## src/rtl/adc_sample_avg.sv

```systemverilog
// rtl/adc_sample_avg.sv - ADC measurement front-end: N-sample floor average, min, max, watchdog
//
// Ports:
//   CLK, RST_N   clock (rising edge) and asynchronous active-low reset
//   MEAS_START   CPU measurement request level; a rising edge starts a measurement
//   ADC, ADC_RDY ADC data word and conversion-ready level; a word is taken on each RDY rise
//   BUSY         high while capturing
//   MEAS_DONE    sticky completion flag, cleared when MEAS_START drops
//   TIMEOUT      last measurement was ended by the watchdog
//   SAMPLE_CNT   samples captured in the current/last measurement
//   AVG_OUT, MIN_OUT, MAX_OUT  results of the last completed measurement
module adc_sample_avg #(
    parameter int CADC_WIDTH    = 10,
    parameter int LOG2_AVG      = 2,
    parameter int TIMEOUT_WIDTH = 12
) (
    input  logic                  CLK,
    input  logic                  RST_N,
    input  logic                  MEAS_START,
    input  logic [CADC_WIDTH-1:0] ADC,
    input  logic                  ADC_RDY,
    output logic                  BUSY,
    output logic                  MEAS_DONE,
    output logic                  TIMEOUT,
    output logic [LOG2_AVG:0]     SAMPLE_CNT,
    output logic [CADC_WIDTH-1:0] AVG_OUT,
    output logic [CADC_WIDTH-1:0] MIN_OUT,
    output logic [CADC_WIDTH-1:0] MAX_OUT
);

    localparam int ACC_W = CADC_WIDTH + LOG2_AVG;
    localparam logic [LOG2_AVG:0] LAST_IDX = (LOG2_AVG + 1)'((1 << LOG2_AVG) - 1);
    // Watchdog value from which one more idle cycle reaches the limit 2**TIMEOUT_WIDTH-1.
    localparam logic [TIMEOUT_WIDTH-1:0] WD_LAST = {{(TIMEOUT_WIDTH-1){1'b1}}, 1'b0};

    typedef enum logic [1:0] {IDLE, CAPTURE, DONE} state_t;

    state_t                   state, state_nxt;
    logic                     start_q, rdy_q;
    logic                     start_rise, rdy_rise;
    logic [ACC_W-1:0]         acc;
    logic [CADC_WIDTH-1:0]    min_r, max_r;
    logic [TIMEOUT_WIDTH-1:0] wd;
    logic                     last_sample, wd_expire;
    logic                     load_pend, timeout_pend;

    assign start_rise  = MEAS_START & ~start_q;
    assign rdy_rise    = ADC_RDY & ~rdy_q;
    assign last_sample = rdy_rise && (SAMPLE_CNT == LAST_IDX);
    // A sample in the same cycle always beats the watchdog.
    assign wd_expire   = !rdy_rise && (wd == WD_LAST);

    always_ff @(posedge CLK or negedge RST_N) begin
        if (!RST_N) begin
            state <= IDLE;
        end else begin
            state <= state_nxt;
        end
    end

    always_comb begin
        state_nxt = state;
        case (state)
            IDLE:    if (start_rise) state_nxt = CAPTURE;
            CAPTURE: begin
                if (!MEAS_START)                    state_nxt = IDLE;
                else if (last_sample || wd_expire)  state_nxt = DONE;
            end
            DONE:    if (!MEAS_START) state_nxt = IDLE;
            default: state_nxt = IDLE;
        endcase
    end

    always_comb begin
        BUSY = (state == CAPTURE);
    end

    always_ff @(posedge CLK or negedge RST_N) begin
        if (!RST_N) begin
            start_q      <= 1'b0;
            rdy_q        <= 1'b0;
            acc          <= '0;
            min_r        <= '0;
            max_r        <= '0;
            wd           <= '0;
            load_pend    <= 1'b0;
            timeout_pend <= 1'b0;
            MEAS_DONE    <= 1'b0;
            TIMEOUT      <= 1'b0;
            SAMPLE_CNT   <= '0;
            AVG_OUT      <= '0;
            MIN_OUT      <= '0;
            MAX_OUT      <= '0;
        end else begin
            // rdy_q tracks ADC_RDY every cycle, so an RDY already high at start is not a rise.
            start_q   <= MEAS_START;
            rdy_q     <= ADC_RDY;
            load_pend <= 1'b0;
            case (state)
                IDLE: begin
                    if (start_rise) begin
                        acc        <= '0;
                        SAMPLE_CNT <= '0;
                        wd         <= '0;
                        TIMEOUT    <= 1'b0;
                        MEAS_DONE  <= 1'b0;
                        min_r      <= '1;
                        max_r      <= '0;
                    end
                end
                CAPTURE: begin
                    if (MEAS_START) begin
                        if (rdy_rise) begin
                            acc        <= acc + ACC_W'(ADC);
                            SAMPLE_CNT <= SAMPLE_CNT + 1'b1;
                            wd         <= '0;
                            if (ADC < min_r) min_r <= ADC;
                            if (ADC > max_r) max_r <= ADC;
                        end else begin
                            wd <= wd + 1'b1;
                        end
                        // Results are published one cycle later, after acc/min/max settle.
                        if (last_sample || wd_expire) begin
                            load_pend    <= 1'b1;
                            timeout_pend <= wd_expire;
                        end
                    end
                end
                DONE: begin
                    if (load_pend) begin
                        TIMEOUT <= timeout_pend;
                        if (timeout_pend) begin
                            AVG_OUT <= '0;
                            MIN_OUT <= '0;
                            MAX_OUT <= '0;
                        end else begin
                            AVG_OUT <= CADC_WIDTH'(acc >> LOG2_AVG);
                            MIN_OUT <= min_r;
                            MAX_OUT <= max_r;
                        end
                    end
                    MEAS_DONE <= MEAS_START;
                end
                default: ;
            endcase
        end
    end

endmodule

```

## config.mk

```make
export PLATFORM = ihp-sg13g2
export DESIGN_NAME = adc_sample_avg
export DESIGN_NICKNAME = d
export VERILOG_FILES = /design/src/rtl/adc_sample_avg.sv
export SDC_FILE = /design/constraint.sdc
export NUM_CORES = 1
export LEC_CHECK = 0
export BUFFER_PORTS_ARGS = -buffer_cell sg13g2_buf_4
export CORE_UTILIZATION = 25
export DETAILED_ROUTE_END_ITERATION = 6
export GPL_TIMING_DRIVEN = 0
export PLACE_DENSITY = 0.44
export SLEW_MARGIN = 25
export SYNTH_ARGS = -nofsm -noshare
export SYNTH_HDL_FRONTEND = slang
export SYNTH_SLANG_ARGS = --single-unit
export TNS_END_PERCENT = 50
```

## constraint.sdc

```tcl
create_clock -name CLK -period 4.5 [get_ports CLK]
set_clock_uncertainty 0.15 [all_clocks]
set_input_delay 1.125 -clock CLK [delete_from_list [all_inputs] [get_ports CLK]]
set_output_delay 1.125 -clock CLK [all_outputs]
set_load 0.01 [all_outputs]
```

==> results of run 1 <==
==> cell usage after synthesis, drive strengths merged, types with 8 or more instances <==
master / n
nand2: 87
dfrbpq: 85
o21ai: 53
buf: 52
nand2b: 44
nor3: 43
nor2: 37
nand3: 26
a21oi: 24
inv: 22
nand4: 19
nor4: 18
a21o: 17
xnor2: 15
and2: 11
or2: 11
mux2: 10
nor2b: 9
xor2: 8
==> worst max path at each step <==
stage | slack, ps | startpoint | endpoint | cells past startpoint
floorplan | 1980 | ADC[0] | max_r[7] | 12
global placement | 1720 | ADC[0] | max_r[8] | 12
detailed placement | 1140 | ADC[0] | max_r[8] | 15
CTS | 1460 | ADC[0] | max_r[8] | 15
global route | 1290 | ADC[0] | max_r[8] | 15
finish | 1410 | ADC[0] | max_r[8] | 15
==> registers in the layout, indices dropped and copies added, names as in the netlist <==
register,cells
rdy_q,1
timeout_pend,1
acc,12
MEAS_DONE,1
TIMEOUT,1
state,2
load_pend,1
MIN_OUT,10
start_q,1
AVG_OUT,10
max_r,10
wd,12
min_r,10
MAX_OUT,10
SAMPLE_CNT,3
==> kinds of logic after synthesis <==
kind of cell,Yosys count,synth area share [%]
mux,10,1.98
flops,85,45.5
simple gates,316,30.4
buf+inv,74,7.28
xor+xnor,23,3.65
compound gates,102,11.2
==> power by group through the flow <==
stage          clock [mW]  combinational (mW)  sequential, mW
6_report            0.811               0.378            1.17
5_1_grt             0.860               0.416            1.18
4_1_cts             0.827               0.375            1.17
3_5_place_dp            0               0.373            1.18
3_3_place_gp            0               0.348            1.18
2_1_floorplan           0               0.256            1.17
==> worst register-to-register path: stages, from the launching register on <==
cell and delay [ps]:
dfrbpq_1 220, nand2b_1 130, nand2_1 50, a21o_1 120, a221oi_1 80, a21o_1 130, a221oi_1 200, buf_4 160
buf_1 180, buf_8 130, buf_1 160, nor3_1 100, nor4_1 230, nand3_1 110
==> layout make-up <==
type                            instances  area, um^2
Sequential cell                        85        4160
Inverter                               22         122
Clock buffer                           17         749
Multi-Input combinational cell        451        4310
Timing Repair Buffer                   95         987
Fill cell                            2437       25100
Clock inverter                         11        59.9
Buffer                                 52         544
==> per-layer routing <==
layer   global-route usage [%]  vias up  routed length (um)  share of wire (%)
Metal5                       0        -                   1             0.0042
Metal4                   0.419        4                1090                4.6
Metal3                    10.5      154               10900                 46
Metal2                    15.0     2129               11800                 49
Metal1                       -     2391                   -                  -
==> results_dict.tcl, run 1 <==
set metrics [dict create \
    seqPwrFrac_pct 49.7 \
    crit_type "in -> reg" \
    die_w_um 226 \
    antenna_found_initial 0 \
    p_total_mw 2.36 \
    coreArea_um2 36000 \
    hold-worst-slack_ps 134 \
    dpl.hpwl_um 18900 \
    hold_end "AVG_OUT[3]" \
    finalHoldViolations 0 \
    postRouteAntennaNets 0 \
    relSlewSlack_pct 84.1 \
    ctsRootBufferMaster "buf_8" \
    worstMarginPinSlew_ps 399 \
    p_comb_share_pct 16.0 \
    fin_ws_ps 1410 \
    finalCoreUtilization_pct 30.4 \
    drt-total-wl_um 23800 \
    p_per_area_nw_per_um2 216 \
    area_delta_synth_final_pct 19.6 \
    ir_worst_vdd_uv 3270 \
    diodes 0 \
    endpoint_kind "register" \
    clockPowerShare_pct 34.3 \
    worstHoldStart "AVG_OUT[3]" \
    clock_path_buffers 2 \
    synth_fp_nets 624 \
    synth_area_leaders "dfrbpq_1 46%, nand2_1 6.8%, o21ai_1 5.3%, nand2b_1 4.4%, nor3_1 4.3%" \
    io_pins 50 \
    arrival_ps 3120 \
    grt_use_total_pct 6.34 \
    violations "fanout limit" \
    place_congestion 0.462 \
    drt_iter0_markers 303 \
    cts_setup_buffers 0 \
    ctsHoldBuffers 0 \
    sw_frac_of_total_pct 23.2 \
    slowest_delay_ps 230 \
    tap_cells 0 \
    htree_num_levels 4 \
    setup_viol 0 \
    worst_ep_required_time_ps 4530 \
    grt_max_degree 17 \
    synthCells 610 \
    start_kind "input port" \
    fmax_ghz 0.324 \
    holdCritPathClass "reg -> reg" \
    cts.repair.resized 0 \
    tritoncts "done" \
    synth.distinct_cells 33 \
    rr_startpoint "max_r[0]" \
    period_needed_ps 3090 \
    stdcell_count 733 \
    cts.sinks 85 \
    critPathMaxFanout 8 \
    regToRegSetupSlack_ps 2230 \
    drc 0 \
    rsz0062_at_grt "false" \
    p_sw_mw 0.548 \
    rr_worst_depth 13 \
    viasPerCell 6.38 \
    grt_pass1_vias 4789 \
    critPathTopFamily "buffers and inverters" \
    design_area_um2 10900 \
    synth_top_area_share_pct 45.5 \
    regToRegEndpoint "max_r[8]" \
    clock_latency_ps 300 \
    placed_cell_area_um2 10100 \
    intPower_mw 1.81 \
    crit_slowest_cell "nor4_1" \
    grt_pass1_wl_um 35700 \
    path_cells "buf_16 -> buf_1 -> nand2b_1 -> nand2_1 -> a21o_1 -> a221oi_1 -> a21o_1 -> a221oi_1 -> buf_4 -> buf_1 -> buf_8 -> buf_1 -> nor3_1 -> nor4_1 -> nand3_1" \
    vias 4678 \
    die_h_um 226 \
    finalCritPeriodShare_pct 68.7 \
    final_common_cell "nand2_1" \
    syn_area_um2 9140 \
    outcome "finished, violations left" \
    synth.ff_latch_count 85 \
    p_leak_nw 1620 \
    cts_made_buffers 17 \
    mostFrequentLayoutCells "86 x nand2_1, 85 x dfrbpq_1, 83 x buf_1" \
    ys.flop_type "dfrbpq_1" \
    dp_slack_ps 1140 \
    rows 50 \
    gr-total-overflow 0 \
    drv_fanout 1 \
    io_buffers 41 \
    dp.cells 705 \
    first_pass_iters 4 \
    clk_pin_slew_worst_paths_ps 30 \
    ys_seq_area_share_pct 45.5 \
    start_util_pct 25.4 \
    min_path_cells 2 \
    drive_gt1_share_pct 11.7 \
    avgSynthCellArea_um2 15.0 \
    ys_warn_count 1 \
    cap_violations 0 \
    yosysTopAreaCell "dfrbpq_1" \
    layout.nets 738 \
    dieArea_um2 51200 \
    wl_per_cell_um 32.5 \
    tns_ps 0 \
    cp_num_buf_inv 6 \
    slew_viol_final 0 \
    cp_common_cell "buf_1" \
]
(Power assumes the default switching activity.)
==> run 2: changes to the inputs <==
--- a/config.mk
+++ b/config.mk
@@ -9,7 +9,7 @@
 export CORE_UTILIZATION = 25
 export DETAILED_ROUTE_END_ITERATION = 6
 export GPL_TIMING_DRIVEN = 0
-export PLACE_DENSITY = 0.44
+export PLACE_DENSITY = 0.46
 export SLEW_MARGIN = 25
 export SYNTH_ARGS = -nofsm -noshare
 export SYNTH_HDL_FRONTEND = slang
==> constraint.sdc (replaced) <==
create_clock -name CLK -period 2.65 [get_ports CLK]
set_clock_uncertainty 0.15 [all_clocks]
set_input_delay 0.6625 -clock CLK [delete_from_list [all_inputs] [get_ports CLK]]
set_output_delay 0.6625 -clock CLK [all_outputs]
set_load 0.01 [all_outputs]
==> run 2 against run 1 <==
The run still ends with fanout limit unresolved. Core utilization about the same. Global-route usage decreased by 0.12 points. Worst hold slack got worse by 2.2 ps. Final area increased by 0.15%. Die area unchanged. Power increased by 70%. Highest routed layer is now Metal4.
==> results_dict.tcl, run 2 (synthesis gave the netlist of run 1 again) <==
set metrics [dict create \
    crit_type "in -> reg" \
    stdcell_count 733 \
    hold-worst-slack_ps 132 \
    drive_gt1_share_pct 12.3 \
    placed_cell_area_um2 10100 \
    slowest_delay_ps 220 \
    ir_worst_vdd_uv 5800 \
    worstMarginPinSlew_ps 369 \
    endpoint_kind "register" \
    worst_ep_required_time_ps 2670 \
    drv_fanout 1 \
    rows 50 \
    worstHoldStart "AVG_OUT[0]" \
    antenna_found_initial 0 \
    outcome "finished, violations left" \
    drc 0 \
    design_area_um2 11000 \
    rr_worst_depth 12 \
    finalHoldViolations 0 \
    rsz0062_at_grt "false" \
    violations "fanout limit" \
    htree_num_levels 4 \
    grt_max_degree 17 \
    clk_pin_slew_worst_paths_ps 30 \
    die_h_um 226 \
    slew_viol_final 0 \
    clock_latency_ps 310 \
    viasPerCell 6.45 \
    dieArea_um2 51200 \
    mostFrequentLayoutCells "86 x nand2_1, 85 x dfrbpq_1, 81 x buf_1" \
    cap_violations 0 \
    critPathMaxFanout 8 \
    start_util_pct 25.4 \
    fmax_ghz 0.405 \
    die_w_um 226 \
    diodes 0 \
    coreArea_um2 36000 \
    path_cells "buf_16 -> buf_2 -> nand2b_1 -> nand2_1 -> a21o_1 -> a221oi_1 -> a21o_1 -> a221oi_1 -> buf_4 -> buf_2 -> buf_8 -> buf_1 -> nor3_1 -> nor4_1 -> nand3_1" \
    crit_slowest_cell "nor4_1" \
    holdCritPathClass "reg -> reg" \
    setup_viol 0 \
    hold_end "AVG_OUT[0]" \
    regToRegSetupSlack_ps 460 \
    finalCoreUtilization_pct 30.4 \
    vias 4729 \
    gr-total-overflow 0 \
    area_delta_synth_final_pct 19.8 \
    regToRegEndpoint "max_r[8]" \
    io_buffers 41 \
    io_pins 50 \
    p_total_mw 4.01 \
    final_common_cell "nand2_1" \
    ctsRootBufferMaster "buf_8" \
    grt_use_total_pct 6.22 \
    rr_startpoint "state[1]" \
    layout.nets 738 \
    first_pass_iters 6 \
    drt_iter0_markers 309 \
    p_leak_nw 1630 \
    tritoncts "done" \
    relSlewSlack_pct 85.3 \
    finalCritPeriodShare_pct 93.1 \
    wl_per_cell_um 31.9 \
    grt_pass1_wl_um 35400 \
    dp.cells 705 \
    grt_pass1_vias 4775 \
    period_needed_ps 2470 \
    arrival_ps 2490 \
    cts.sinks 85 \
    start_kind "input port" \
    cts_setup_buffers 0 \
    top_regs "acc: 12 flops, wd: 12 flops" \
    drt-total-wl_um 23400 \
    clock_path_buffers 2 \
    p_per_area_nw_per_um2 366 \
    dpl.hpwl_um 18500 \
    place_congestion 0.461 \
    tap_cells 0 \
    postRouteAntennaNets 0 \
    min_path_cells 2 \
    cts_made_buffers 17 \
]
run 2: cell count changes in the layout (fill, tap and decap cells not counted):
cell,change
buf_2,+2
buf_1,-2
inv_1,-1
inv_2,+1
nor4_2,+1
nor4_1,-1
run 2: cell type report:
cell class	count	area [um^2]
fill	2426	25100
sequential	85	4160
clock inverter	11	59.9
multi-input combinational	451	4320
inverter	22	123
clock buffer	17	749
timing repair buffer	95	991
buffer	52	544
run 2: worst max-delay path: cells and delay by family:
family	cells	cell delay, ps
buffers and inverters	6	730
and+or+nand+nor	5	590
AOI/OAI and AO/OA	4	510
run 2: worst max-delay path by stage:
stage	from	endpoint	slack [ps]	cells after the start
finish	ADC[0]	max_r[7]	180	15
global route	ADC[0]	max_r[7]	70	15
CTS	ADC[0]	max_r[7]	70	15
detailed placement	ADC[0]	max_r[7]	-260	15
global placement	ADC[0]	max_r[8]	350	12
floorplan	ADC[0]	max_r[7]	590	12
run 2: per-stage QoR:
stage                     setup WS [ps]  setup TNS [ps]
final                               183               0
after global routing               70.7               0
after CTS                          69.3               0
after detailed placement           -257           -1780
after global placement              352               0
after floorplan                     591               0
run 2: what timing repair did:
item,4_1_cts,5_1_grt
hold endpoints to repair,0,0
hold buffers,0,0
setup endpoints to repair,0,8
resized for setup,0,4
run 2: per-layer routing:
layer   vias up  routed length (um)  GRT usage [%]
Metal5        -                   0              0
Metal4        0                1420          0.291
Metal3      158               10600           10.2
Metal2     2176               11400           14.9
Metal1     2395                   -              -
run 2: power by group:
part,internal [mW],switching [mW],total (mW)
clock network,0.917,0.450,1.37
registers,1.90,0.0934,2.00
logic,0.265,0.379,0.644
total,3.08,0.922,4.01
==> run 3: changes to the inputs <==
--- a/config.mk
+++ b/config.mk
@@ -10,6 +10,7 @@
 export DETAILED_ROUTE_END_ITERATION = 6
 export GPL_TIMING_DRIVEN = 0
 export PLACE_DENSITY = 0.46
+export SETUP_SLACK_MARGIN = 0.4
 export SLEW_MARGIN = 25
 export SYNTH_ARGS = -nofsm -noshare
 export SYNTH_HDL_FRONTEND = slang
==> run 3 against run 2 <==
The flow still finishes with violations (fanout limit). Critical path depth fell by 3. Flip-flop and latch count is the same. Combinational power up 5.9%. First-iteration DRC count up 11%. Setup slack improved by 330 ps. Routed wire length up 0.86%. Power rose by 0.94%. Largest power group unchanged.
==> results_dict.tcl, run 3 (synthesis gave the netlist of run 1 again) <==
set metrics [dict create \
    clock_path_buffers 2 \
    finalCritPeriodShare_pct 80.7 \
    postRouteAntennaNets 0 \
    stdcell_count 735 \
    relSlewSlack_pct 84.6 \
    cp-startpoint "MEAS_START" \
    die_h_um 226 \
    clockPowerShare_pct 33.8 \
    slew_viol_final 0 \
    rr_startpoint "state[1]" \
    drt_iter0_markers 343 \
    clk_pin_slew_worst_paths_ps 30 \
    p_leak_nw 1620 \
    worstMarginPinSlew_ps 386 \
    ir_worst_vdd_uv 5920 \
    intPower_mw 3.11 \
    coreArea_um2 36000 \
    cap_violations 0 \
    period_needed_ps 2140 \
    layout.nets 740 \
    cts.sinks 85 \
    ctsRootBufferMaster "buf_8" \
    start_kind "input port" \
    grt_pass1_vias 4805 \
    dp.cells 705 \
    place_congestion 0.461 \
    cp_common_cell "buf_2" \
    worstHoldStart "AVG_OUT[0]" \
    worst_ep_required_time_ps 2680 \
    drv_fanout 1 \
    rr_worst_depth 12 \
    violations "fanout limit" \
    hold-worst-slack_ps 132 \
    crit_type "in -> reg" \
    tritoncts "done" \
    finalHoldViolations 0 \
    drc 0 \
    cts_made_buffers 17 \
    tap_cells 0 \
    io_buffers 41 \
    start_util_pct 25.4 \
    wl_per_cell_um 32.1 \
    gr-total-overflow 0 \
    outcome "finished, violations left" \
    vias 4746 \
    drive_gt1_share_pct 13.9 \
    grt_pass1_wl_um 35500 \
    p_total_mw 4.05 \
    slowest_delay_ps 220 \
    path_cells "buf_4 -> nor2b_1 -> and2_1 -> buf_2 -> nand2_2 -> nor2_1 -> buf_2 -> buf_2 -> buf_2 -> buf_1 -> nand4_1 -> nand3_1" \
    p_sw_mw 0.930 \
    dp_slack_ps -257 \
    fin_ws_ps 510 \
    dpl.hpwl_um 18500 \
    crit_path_end "max_r[8]" \
    endpoint_kind "register" \
    p_comb_share_pct 16.9 \
    diodes 0 \
    grt_max_degree 17 \
    crit_slowest_cell "buf_1" \
    fillers 2416 \
    grt_use_total_pct 6.24 \
    clock_latency_ps 310 \
    seqPwrFrac_pct 49.3 \
    area_delta_synth_final_pct 21.0 \
    die_w_um 226 \
    fmax_ghz 0.467 \
    critPathMaxFanout 8 \
    regToRegEndpoint "max_r[8]" \
    ctsHoldBuffers 0 \
    regToRegSetupSlack_ps 640 \
    setup_viol 0 \
    p_per_area_nw_per_um2 366 \
    holdCritPathClass "reg -> reg" \
    antenna_found_initial 0 \
    rows 50 \
    htree_num_levels 4 \
    arrival_ps 2170 \
    top_regs "acc: 12 flops, wd: 12 flops" \
    drt-total-wl_um 23600 \
    sw_frac_of_total_pct 23.0 \
    dieArea_um2 51200 \
    io_pins 50 \
    first_pass_iters 5 \
    mostFrequentLayoutCells "85 x dfrbpq_1, 85 x nand2_1, 74 x buf_1" \
    viasPerCell 6.46 \
    rsz0062_at_grt "false" \
]
-- run 3: cell types whose count changed in the layout (fill, tap and decap cells not counted) --
cell and delta:
buf_8 +3, buf_1 -7, nand2_2 +1, nand2_1 -1, nor4_1 -2, buf_4 +1, nor4_2 +2, buf_2 +5
-- run 3: critical path: cells and delay by family --
family | cells | cell delay, ps
AND/OR/NAND/NOR | 6 | 670
buffers and inverters | 6 | 840
-- run 3: layout make-up --
class | instances | area, um^2 | area share (%)
inverters | 22 | 123 | 1.12
multi-input cells | 451 | 4350 | 39.3
clock buffers | 17 | 749 | 6.77
flip-flops and latches | 85 | 4160 | 37.6
plain buffers | 52 | 546 | 4.94
clock inverters | 11 | 59.9 | 0.541
repair buffers | 97 | 1070 | 9.66
-- run 3: metal layers --
metal	wire length (um)	GRT usage (%)
Metal2	11600	15.0
Metal3	10600	10.2
Metal4	1370	0.342
Metal5	7	0
-- run 3: what timing repair did --
item,CTS,global route
pin swaps,1,6
setup endpoints to repair,19,28
setup buffers,2,0
resized for setup,12,11
-- run 3: worst min path at each step --
| stage | end | slack (ps) | cells past startpoint |
|---|---|---|---|
| after CTS | AVG_OUT[0] | 140 | 2 |
| after detailed placement | AVG_OUT[0] | 130 | 2 |
| after floorplan | wd[9] | 120 | 2 |
| after global routing | MIN_OUT[7] | 150 | 2 |
| after global placement | AVG_OUT[1] | 130 | 2 |
| final | AVG_OUT[0] | 130 | 2 |
-- run 3: per-stage QoR --
step | cell area (um^2) | util [%] | TNS, ps
floorplan | 9140 | - | 0
global placement | 9740 | 27.0 | 0
detailed placement | 10100 | 28.1 | -1780
CTS | 11000 | 30.6 | 0
global route | 11100 | 30.7 | 0
finish | 11100 | 30.7 | 0
-- run 3: power by group through the flow --
| stage | Sequential, mW | Combinational [mW] | Clock [mW] |
|---|---|---|---|
| floorplan | 1.98 | 0.435 | 0 |
| global placement | 2.01 | 0.588 | 0 |
| detailed placement | 2.01 | 0.632 | 0 |
| CTS | 2.00 | 0.656 | 1.39 |
| global route | 2.01 | 0.748 | 1.44 |
| finish | 2.00 | 0.682 | 1.37 |
